## src/rtl/sum_pkg.sv

```systemverilog
// rtl/sum_pkg.sv - shared state encoding and default widths for the window accumulator
package sum_pkg;

    localparam int DATA_W_DEF = 8;
    localparam int ACC_W_DEF  = 16;
    localparam int CNT_W_DEF  = 8;

    typedef enum logic [1:0] {
        IDLE  = 2'd0,
        ACCUM = 2'd1,
        HOLD  = 2'd2
    } state_t;

endpackage

```

## src/rtl/sum_accum.sv

```systemverilog
// rtl/sum_accum.sv - windowed accumulator for the adder's sum stream with held result handshake
module sum_accum
    import sum_pkg::*;
#(
    parameter int DATA_W = DATA_W_DEF,
    parameter int ACC_W  = ACC_W_DEF,
    parameter int CNT_W  = CNT_W_DEF
) (
    input  logic              clk,
    input  logic              rst,
    input  logic              start,
    input  logic [CNT_W-1:0]  len,
    input  logic              abort,
    input  logic [DATA_W-1:0] in_data,
    input  logic              in_valid,
    output logic              in_ready,
    output logic [ACC_W-1:0]  out_acc,
    output logic [CNT_W-1:0]  out_count,
    output logic              out_ovf,
    output logic              out_valid,
    input  logic              out_ready,
    output logic              busy
);

    state_t             state;
    state_t             state_next;
    logic [ACC_W-1:0]   acc;
    logic [CNT_W-1:0]   cnt;
    logic [CNT_W-1:0]   len_q;
    logic               ovf;

    logic               take_start;
    logic               accept;
    logic               last_sample;
    logic [CNT_W-1:0]   cnt_inc;
    logic [ACC_W:0]     sum_ext;

    // Abort beats every other request, so it gates both start and sample acceptance.
    assign take_start  = (state == IDLE) && start && !abort;
    assign accept      = (state == ACCUM) && in_valid && !abort;
    assign cnt_inc     = cnt + CNT_W'(1);
    assign last_sample = accept && (cnt_inc == len_q);
    // One extra bit captures the carry out of the accumulator for the sticky wrap flag.
    assign sum_ext     = {1'b0, acc} + (ACC_W + 1)'(in_data);

    // Handshake and status outputs come straight from the state register.
    assign in_ready  = (state == ACCUM);
    assign out_valid = (state == HOLD);
    assign busy      = (state != IDLE);
    assign out_acc   = acc;
    assign out_count = cnt;
    assign out_ovf   = ovf;

    // State register.
    always_ff @(posedge clk) begin
        if (rst) begin
            state <= IDLE;
        end else begin
            state <= state_next;
        end
    end

    // Next-state logic: empty windows go straight to HOLD with a zero result.
    always_comb begin
        state_next = state;
        unique case (state)
            IDLE: begin
                if (take_start) begin
                    state_next = (len != '0) ? ACCUM : HOLD;
                end
            end
            ACCUM: begin
                if (abort) begin
                    state_next = IDLE;
                end else if (last_sample) begin
                    state_next = HOLD;
                end
            end
            HOLD: begin
                if (abort || out_ready) begin
                    state_next = IDLE;
                end
            end
            default: state_next = IDLE;
        endcase
    end

    // Window datapath: clear on start, add accepted samples, hold everything otherwise.
    always_ff @(posedge clk) begin
        if (rst) begin
            acc   <= '0;
            cnt   <= '0;
            len_q <= '0;
            ovf   <= 1'b0;
        end else if (take_start) begin
            acc   <= '0;
            cnt   <= '0;
            len_q <= len;
            ovf   <= 1'b0;
        end else if (accept) begin
            acc <= sum_ext[ACC_W-1:0];
            cnt <= cnt_inc;
            if (sum_ext[ACC_W]) begin
                ovf <= 1'b1;
            end
        end
    end

endmodule

```

## config.mk

```make
export PLATFORM = asap7
export DESIGN_NAME = sum_accum
export DESIGN_NICKNAME = d
export VERILOG_FILES = /design/src/rtl/sum_pkg.sv /design/src/rtl/sum_accum.sv
export SDC_FILE = /design/constraint.sdc
export NUM_CORES = 1
export LEC_CHECK = 0
export BUFFER_PORTS_ARGS = -buffer_cell BUFx4_ASAP7_75t_R
export CAP_MARGIN = 40
export CORE_AREA = 1 1 7.1 11.8
export CORNER = BC
export DETAILED_ROUTE_END_ITERATION = 8
export DIE_AREA = 0 0 8.1 12.8
export HOLD_SLACK_MARGIN = 10.0
export MAX_ROUTING_LAYER = M5
export PLACE_DENSITY_LB_ADDON = 0.3
export SYNTH_ARGS = -nofsm -noshare
export SYNTH_HDL_FRONTEND = slang
export SYNTH_SLANG_ARGS = --single-unit
```

## constraint.sdc

```tcl
# times in ps, capacitances in fF
create_clock -name clk -period 260 [get_ports clk]
set_input_delay 52 -clock clk [delete_from_list [all_inputs] [get_ports clk]]
set_output_delay 52 -clock clk [all_outputs]
set_load 10 [all_outputs]
```

* Yosys cells after proc, flatten, opt, wreduce, memory -nomap -nowiden *
Index checks and enable logic that the tools add are counted.

storage, ports and cells
  flip-flop bits (word level) = 35
  output and inout bits = 28

operators by class
  add/sub/neg operators = 2
  equality and inequality tests = 6
  muxes and demuxes = 6
  reduce and logical (&&, ||, !) cells = 13

operators by type and width
  operator                                               number
  adder 16 x 8 -> 17 bit                                 1
  two-way mux 2 bit                                      5
  adder 8 x 1 -> 8 bit, second input constant            1
  == test 8 bit                                          1
  nonzero test 8 bit                                     1
  case mux 2 bit (3 select lines)                        1
  logical AND 1 bit                                      5
  inequality test 3 x 2 -> 1 bit, second input constant  1
  AND reduction 3 bit                                    1
  == test 2 x 1 -> 1 bit, second input constant          1
  == test 2 bit, second input constant                   1
  zero test 2 bit                                        1
  inequality test 2 x 1 -> 1 bit, second input constant  1
  inequality test 2 bit, second input constant           1
  AND reduction 2 bit                                    1
  nonzero test 2 bit                                     1
  OR reduction 2 bit                                     1
  zero test 1 bit                                        1
  logical OR 1 bit                                       1

* Logic depth before layout (Yosys ltp) *
Gate-level depths: netlist of run 1.

  depth in word-level cells = 7
  gate-level depth with buffers = 9

* Least setup slack after synthesis of run 1 *
Ideal clock, no wire load.

  path kind = register to register
  from = register acc[0], in the netlist out_acc[0]
  to = register acc[11], in the netlist out_acc[11]
  setup time = 15.1 ps
  arrival time = 253.6 ps
  data required time = 244.9 ps
  path slack = -8.7 ps
  stages on the path, launching flop included = 10
  path buffers = 0
  period minus slack after synthesis = 268.7 ps
  path through = DFFHQNx1 INVx1 AND2x2 FAx1 MAJx2 MAJx2 OA21x2 OA31x2 OR5x1 OAI21x1

between the ends
  longest elaborated chain between the ends = 1

RTL lines
  what                    RTL line          text
  from (decl)             sum_accum.sv:27   logic [ACC_W-1:0] acc;
  from (signal assigned)  sum_accum.sv:101  acc <= sum_ext[ACC_W-1:0];
  adder 16 x 8 -> 17 bit  sum_accum.sv:44   assign sum_ext = {1'b0, acc} + (ACC_W + 1)'(in_data);

Every way passes these cells.
A chain may end at the register's enable or synchronous reset.

* Final worst setup path of run 1 *
  from = register acc[0], in the netlist out_acc[0]
  to = register acc[15], in the netlist out_acc[15]

Same word-level chain as after synthesis.

==> results of run 1 <==
==> logic make-up after synthesis <==
kind of cell	Yosys count
AO/OA/AOI/OAI	59
XOR/XNOR	23
adder cells (fa/ha/maj)	3
buffers and inverters	51
flip-flops	35
AND/OR/NAND/NOR	117
==> metrics by stage <==
step	setup slack (ps)	total power [mW]	instance area [µm²]
2_1_floorplan	7.50	0.392	35.7
3_5_place_dp	1.00	0.436	43.2
4_1_cts	17.2	0.660	44.7
3_3_place_gp	2.00	0.434	43.2
5_1_grt	10.8	0.674	44.7
6_report	16.8	0.659	44.7
==> worst max-delay path by stage <==
stage | from | endpoint | slack, ps | depth (start not counted)
after floorplan | out_acc[0] | out_acc[11] | 7 | 9
after detailed placement | in_data[0] | out_acc[11] | 1 | 9
after CTS | out_acc[0] | out_acc[15] | 17 | 9
final | out_acc[0] | out_acc[15] | 17 | 9
after global placement | in_data[0] | out_acc[11] | 2 | 9
after global routing | out_acc[0] | out_acc[15] | 11 | 9
==> placed cells by master, fill, tap and decap left out, types with 2 or more instances in the layout <==
master,instances
BUFx24,2
AOI21x1,4
AO21x1,12
AND4x1,4
AO221x1,2
AND2x2,19
AND5x1,8
OR3x1,19
AOI211x1,2
AND3x1,19
XOR2x2,3
DFFHQNx1,35
BUFx4,49
NAND2x1,25
OR2x2,5
MAJx2,2
OR5x1,8
INVx2,4
NOR3x1,2
OA21x2,6
BUFx3,12
INVx1,37
XNOR2x2,19
OA31x2,6
OAI21x1,10
BUFx2,5
OR4x1,4
OA211x2,13
==> report_power, final <==
part           leakage (nW)  total (mW)  switching [mW]  internal, mW
logic                  23.4       0.194           0.104        0.0904
registers              5.75       0.233          0.0118         0.221
clock network          1.36       0.232          0.0778         0.154
==> flip-flops by register name, summed over array words and instances (netlist names) <==
signal / cells
len_q: 8
out_ovf: 1
state: 2
out_acc: 16
out_count: 8
==> worst max-delay path: cells and delay by family (launching register included) <==
kind | cells | cell delay [ps]
AOI/OAI and AO/OA | 3 | 54
adders and majority gates | 3 | 66
buffers and inverters | 1 | 11
DFF | 1 | 45
and+or+nand+nor | 2 | 55
==> final cells by class <==
type                            count  area share (%)
Inverter                           41            4.14
Sequential cell                    35            22.8
Tap cell                           78            5.09
Timing Repair Buffer               61            13.5
Multi-Input combinational cell    202            51.1
Clock buffer                        8            3.29
==> routing by layer <==
layer | up-vias | wire length [µm]
M7 | - | 0
M3 | 118 | 366
M5 | 0 | 24
M2 | 1441 | 248
M1 | 1123 | -
M6 | 0 | 0
M4 | 30 | 38
==> impl_metrics.env, run 1 <==
export IMPL_status="completed"
export IMPL_instances_no_fill=425
export IMPL_grt_usage_pct=11.0
export IMPL_cts_buffers=5
export IMPL_fmax_mhz=4110
export IMPL_yosysUniqueCellTypes=37
export IMPL_hold_buffers=0
export IMPL_grt_first_pass_wirelength_um=1130
export IMPL_start_util_pct=56.1
export IMPL_grt_pass1_vias=2680
export IMPL_vdd_drop_max_mv=6.42
export IMPL_ys_seq_elements=35
export IMPL_path_cells="INVx2, AND2x2, FAx1, MAJx2, MAJx2, OA21x2, OA31x2, OR5x1, OAI21x1"
export IMPL_drtIter0Drc=58
export IMPL_maxSlewHeadroom_pct=81.5
export IMPL_root_buffer="BUFx2"
export IMPL_diodes=0
export IMPL_fin_skew_ps=3.24
export IMPL_fin_nets=369
export IMPL_finalWirelength_um=677
export IMPL_synth_comb_area_leader="simple AND/OR/NAND/NOR gates"
export IMPL_yosysMostFrequentCell="INVx1"
export IMPL_crit_fanout=9
export IMPL_drc=0
export IMPL_synth_top_area_share_pct=28.6
export IMPL_core_area_um2=63.7
export IMPL_finish_utilization_pct=70.2
export IMPL_hold_end="state[1]"
export IMPL_fp_row_count=39
export IMPL_seq_area_frac_synth_pct=28.6
export IMPL_rsz0062_at_grt="false"
export IMPL_multiInputGateArea_um2=22.9
export IMPL_syn_num_nets=311
export IMPL_vias_per_cell=6.38
export IMPL_fillers=351
export IMPL_synth_adder_area_share_pct=1.31
export IMPL_whs_path_depth=2
export IMPL_hold_viol_final=0
export IMPL_fin_crit_sh_pct=93.5
export IMPL_critPathMaxStageDelay_ps=45
export IMPL_wire_per_inst_um=1.59
export IMPL_grt_m3_usage_pct=19.6
export IMPL_yosysWarnings=1
export IMPL_place_gp_congestion=0.591
export IMPL_dpl_cell_count=417
export IMPL_slew_viol_final=0
export IMPL_hp_start="rst"
export IMPL_synthToLayoutAreaGrowth_pct=25.2
export IMPL_p_per_area_mw_per_mm2=14700
export IMPL_syn_inst=288
export IMPL_cp_data_arrival_time_ps=273
export IMPL_syn_cell_area_um2=35.7
export IMPL_cts_num_sinks=35
export IMPL_start_kind="register"
export IMPL_clk_latency_ps=40
export IMPL_crit_path_frequent_cell="MAJx2"
export IMPL_route_vias_total=2712
export IMPL_cp_data_required_time_ps=290
export IMPL_place_hpwl_um=549
export IMPL_synth_async_sr_flop_share_pct=0
export IMPL_yosys_most_used_dff="DFFHQNx1"
export IMPL_max_cap_viol_count=0
export IMPL_grt_busiest_layer="M3"
export IMPL_first_pass_iters=4
export IMPL_seq_area_um2=10.2
export IMPL_ys_top_cells_by_count="39 x INVx1, 35 x DFFHQNx1, 25 x NAND2x1"
export IMPL_rr_worst_depth=9
export IMPL_hold_ws_ps=20.0
export IMPL_cts_clk_slew_worst_paths_ps=27
export IMPL_r2r_slack_ps=17
export IMPL_m4_usage_pct=2.30
export IMPL_cts_tree="built"
export IMPL_endpoint_kind="register"
export IMPL_synth_xor_area_share_pct=10.4
export IMPL_synth_top_area_cell="DFFHQNx1"
export IMPL_yosys_top_cells_area="DFFHQNx1 29%, XNOR2x2 8.5%, NAND2x1 6.1%"
export IMPL_cts_path_max_buffers=2
export IMPL_min_path_type="input port to register"
export IMPL_grt_max_degree=23
export IMPL_rr_startpoint="out_acc[0]"
export IMPL_tns_ps=0
export IMPL_synth_avg_cell_area_um2=0.124
export IMPL_io_pins=50
export IMPL_worst_setup_path_type="register to register"
export IMPL_r2r_end="out_acc[15]"
export IMPL_cts_htree_levels=2
export IMPL_synth_compound_area_share_pct=20.7
export IMPL_crit_path_top_delay_cell="DFFHQNx1"
export IMPL_worstMarginPinSlew_ps=59.1
export IMPL_fin_crit_ps=243
export IMPL_synthSimpleGateAreaFrac_pct=31.6
export IMPL_setup_violations=0
export IMPL_die_w_um=8.10
export IMPL_die_h_um=12.8
export IMPL_port_buffers=49
export IMPL_gr_total_overflow=0
export IMPL_grtUsagem2_pct=15.5
export IMPL_die_area_um2=104
export IMPL_cts_repair_resized=0
export IMPL_drive_gt1_share_pct=42.9
export IMPL_cts_setup_buffers=0
export IMPL_p_leak_nw=30.5
export IMPL_ant_nets=0
(Power assumes the default switching activity.)
==> run 2: changes to the inputs <==
- PLACE_DENSITY: default -> 0.8
- PLACE_DENSITY_LB_ADDON: 0.3 -> default
- SKIP_CTS_REPAIR_TIMING: default -> 1
==> impl_metrics.env, run 2 (synthesis gave the netlist of run 1 again) <==
export IMPL_setup_violations=0
export IMPL_cts_clk_slew_worst_paths_ps=27
export IMPL_wire_per_inst_um=1.61
export IMPL_min_path_type="input port to register"
export IMPL_r2r_slack_ps=15
export IMPL_drive_gt1_share_pct=42.9
export IMPL_hold_ws_ps=21.4
export IMPL_layout_common_cells="49 x BUFx4, 37 x INVx1, 35 x DFFHQNx1, 25 x NAND2x1"
export IMPL_die_h_um=12.8
export IMPL_fin_crit_sh_pct=94.3
export IMPL_placed_area_um2=43.2
export IMPL_status="completed"
export IMPL_fin_crit_ps=245
export IMPL_fp_row_count=39
export IMPL_rr_worst_depth=9
export IMPL_cp_data_required_time_ps=290
export IMPL_crit_fanout=9
export IMPL_route_vias_total=2714
export IMPL_grt_pass1_vias=2656
export IMPL_layout_commonest_cell="BUFx4"
export IMPL_cts_tree="built"
export IMPL_place_gp_congestion=0.585
export IMPL_grt_first_pass_wirelength_um=1160
export IMPL_clk_latency_ps=40
export IMPL_ant_nets=0
export IMPL_cts_htree_levels=2
export IMPL_fin_skew_ps=3.64
export IMPL_start_util_pct=56.1
export IMPL_start_kind="register"
export IMPL_grt_usage_pct=11.2
export IMPL_endpoint_kind="register"
export IMPL_die_w_um=8.10
export IMPL_gr_total_overflow=0
export IMPL_maxSlewHeadroom_pct=81.6
export IMPL_fin_nets=369
export IMPL_whs_path_depth=2
export IMPL_first_pass_iters=3
export IMPL_final_area_um2=44.4
export IMPL_cts_buffers=5
export IMPL_diodes=0
export IMPL_place_hpwl_um=556
export IMPL_vdd_drop_max_mv=3.67
export IMPL_cp_data_arrival_time_ps=275
export IMPL_die_area_um2=104
export IMPL_p_per_area_mw_per_mm2=13700
export IMPL_fillers=351
export IMPL_slew_viol_final=0
export IMPL_grt_max_degree=23
export IMPL_hold_viol_final=0
export IMPL_synthToLayoutAreaGrowth_pct=24.2
export IMPL_finalWirelength_um=685
export IMPL_root_buffer="BUFx2"
export IMPL_core_area_um2=63.7
export IMPL_worst_setup_path_type="register to register"
export IMPL_fmax_mhz=4080
export IMPL_rsz0062_at_grt="false"
export IMPL_cts_path_max_buffers=2
export IMPL_max_cap_viol_count=0
export IMPL_drc=0
export IMPL_io_pins=50
export IMPL_port_buffers=49
export IMPL_cts_num_sinks=35
export IMPL_largest_register_ffs=16
export IMPL_p_leak_nw=30.0
export IMPL_drtIter0Drc=64
export IMPL_worstMarginPinSlew_ps=58.9
export IMPL_vias_per_cell=6.39
export IMPL_finish_utilization_pct=69.6
run 2: cell types whose count changed in the layout (fill, tap and decap cells not counted):
cell | previous run | this run
BUFx2 | 5 | 6
BUFx24 | 2 | 1
run 2: through the flow:
| step | setup WS [ps] | total power, mW | TNS [ps] | cells |
|---|---|---|---|---|
| after detailed placement | -0.648 | 0.435 | -0.721 | 417 |
| after CTS | 15.8 | 0.609 | 0 | 425 |
| after global routing | 6.08 | 0.623 | 0 | 425 |
| after global placement | 0.949 | 0.434 | 0 | 417 |
| final | 14.8 | 0.609 | 0 | 425 |
| after floorplan | 7.50 | 0.392 | 0 | 288 |
run 2: where the power goes:
group          switching, mW  internal, mW  total [mW]
Combinational          0.104        0.0905       0.194
Sequential            0.0118         0.221       0.233
Clock                 0.0740         0.108       0.182
run 2: layout make-up:
class                   count  area, µm²  share of cell area (%)
inverters                  41       1.85                    4.17
well taps                  78       2.27                    5.13
repair buffers             61       6.05                    13.6
flip-flops and latches     35       10.2                    23.0
multi-input cells         202       22.9                    51.5
clock buffers               8       1.11                    2.50
run 2: metal layers:
layer / GRT usage (%) / wire, µm / vias to the layer above
M5: 3.38 / 31 / 0
M3: 19.5 / 374 / 118
M2: 16.2 / 239 / 1437
M7: - / 0 / -
M4: 2.34 / 39 / 35
M6: - / 0 / 0
M1: - / - / 1124
run 2: worst paths after layout:
path,start,to
hold / removal,rst,state[1]
setup reg to reg,out_acc[0],out_acc[15]
setup / recovery,out_acc[0],out_acc[15]
hold reg to reg,out_ovf,out_ovf
run 2: worst max-delay path: stages (launching register included):
cell,delay (ps)
DFFHQNx1,44
INVx2,11
AND2x2,17
FAx1,19
MAJx2,25
MAJx2,24
OA21x2,20
OA31x2,28
OR5x1,38
OAI21x1,7
==> run 3: changes to the inputs <==
--- a/constraint.sdc
+++ b/constraint.sdc
@@ -4,2 +4,2 @@
 set_output_delay 52 -clock clk [all_outputs]
-set_load 10 [all_outputs]
+set_load 1 [all_outputs]
==> impl_metrics.env, run 3 (synthesis gave the netlist of run 1 again) <==
export IMPL_status="completed"
export IMPL_start_util_pct=56.1
export IMPL_wl_m2_um=230
export IMPL_die_area_um2=104
export IMPL_grt_max_degree=23
export IMPL_clk_latency_ps=40
export IMPL_layout_common_cells="49 x BUFx4, 39 x INVx1, 35 x DFFHQNx1, 25 x NAND2x1"
export IMPL_setup_violations=0
export IMPL_ant_nets=0
export IMPL_die_h_um=12.8
export IMPL_rsz0062_at_grt="false"
export IMPL_grt_pass1_vias=2625
export IMPL_io_pins=50
export IMPL_cts_path_max_buffers=2
export IMPL_place_gp_congestion=0.590
export IMPL_worstMarginPinSlew_ps=59.6
export IMPL_first_pass_iters=3
export IMPL_crit_fanout=9
export IMPL_fin_nets=369
export IMPL_finish_utilization_pct=69.6
export IMPL_p_total_uw=582
export IMPL_placed_area_um2=43.2
export IMPL_finalWirelength_um=685
export IMPL_place_ws_ps=0.397
export IMPL_layout_commonest_cell="BUFx4"
export IMPL_drc=0
export IMPL_core_area_um2=63.7
export IMPL_m3_length_um=384
export IMPL_cts_htree_levels=2
export IMPL_wire_per_inst_um=1.61
export IMPL_dpl_cell_count=417
export IMPL_cts_clk_slew_worst_paths_ps=26
export IMPL_drtIter0Drc=36
export IMPL_wl_m4_um=46
export IMPL_fin_crit_ps=247
export IMPL_route_vias_total=2708
export IMPL_root_buffer="BUFx2"
export IMPL_largest_register_ffs=16
export IMPL_p_leak_nw=30.0
export IMPL_instances_no_fill=425
export IMPL_gr_total_overflow=0
export IMPL_endpoint_kind="register"
export IMPL_die_w_um=8.10
export IMPL_grt_usage_pct=11.2
export IMPL_slew_viol_final=0
export IMPL_grt_first_pass_wirelength_um=1140
export IMPL_diodes=0
export IMPL_fin_ws_ps=13.0
export IMPL_fin_crit_sh_pct=95.0
export IMPL_start_kind="register"
export IMPL_cp_data_required_time_ps=289
export IMPL_synthToLayoutAreaGrowth_pct=24.1
export IMPL_tns_ps=0
export IMPL_cts_buffers=5
export IMPL_cp_data_arrival_time_ps=276
export IMPL_fp_row_count=39
export IMPL_port_buffers=49
export IMPL_vias_per_cell=6.37
export IMPL_worst_setup_path_type="register to register"
export IMPL_maxSlewHeadroom_pct=81.4
export IMPL_fmax_mhz=4050
export IMPL_min_path_type="input port to register"
export IMPL_place_hpwl_um=553
export IMPL_max_cap_viol_count=0
export IMPL_drive_gt1_share_pct=42.4
export IMPL_hold_ws_ps=21.6
export IMPL_hold_viol_final=0
export IMPL_cts_tree="built"
export IMPL_p_per_area_mw_per_mm2=13100
export IMPL_fin_skew_ps=4.18
export IMPL_cts_num_sinks=35
export IMPL_final_area_um2=44.3
export IMPL_vdd_drop_max_mv=4.92
==> run 3: cell count changes in the layout (fill, tap and decap cells not counted) <==
cell,before,now
INVx2,4,2
INVx1,37,39
==> run 3: area by class of cell <==
cell class | instances | area [µm²]
Multi-Input combinational cell | 202 | 22.9
Fill cell | 392 | 19.4
Sequential cell | 35 | 10.2
Timing Repair Buffer | 61 | 6.05
Tap cell | 78 | 2.27
Inverter | 41 | 1.82
Clock buffer | 8 | 1.11
==> run 3: critical path, stage by stage (launching register included) <==
cell and delay, ps:
DFFHQNx1 42, INVx1 15, AND2x2 18, FAx1 19, MAJx2 26, MAJx2 24
OA21x2 20, OA31x2 28, OR5x1 38, OAI21x1 7
==> run 3: final timing paths <==
kind	end	slack, ps	cells after the start	start
worst max-delay path	out_acc[15]	13	9	out_acc[0]
worst min register to register	out_ovf	46	2	out_ovf
worst max register to register	out_acc[15]	13	9	out_acc[0]
worst min-delay path	state[1]	22	2	rst
==> run 3: power by group <==
part / total, mW / switching (mW) / internal, mW
Combinational: 0.168 / 0.0783 / 0.0900
Sequential: 0.233 / 0.0118 / 0.221
Clock: 0.180 / 0.0728 / 0.108
==> run 3: layer usage <==
layer	share of wire [%]	global-route usage (%)	vias to the layer above
M7	0	-	-
M6	0	-	0
M5	3.4	3.30	0
M4	6.7	2.69	24
M3	56	19.7	105
M2	34	15.5	1456
M1	-	-	1123
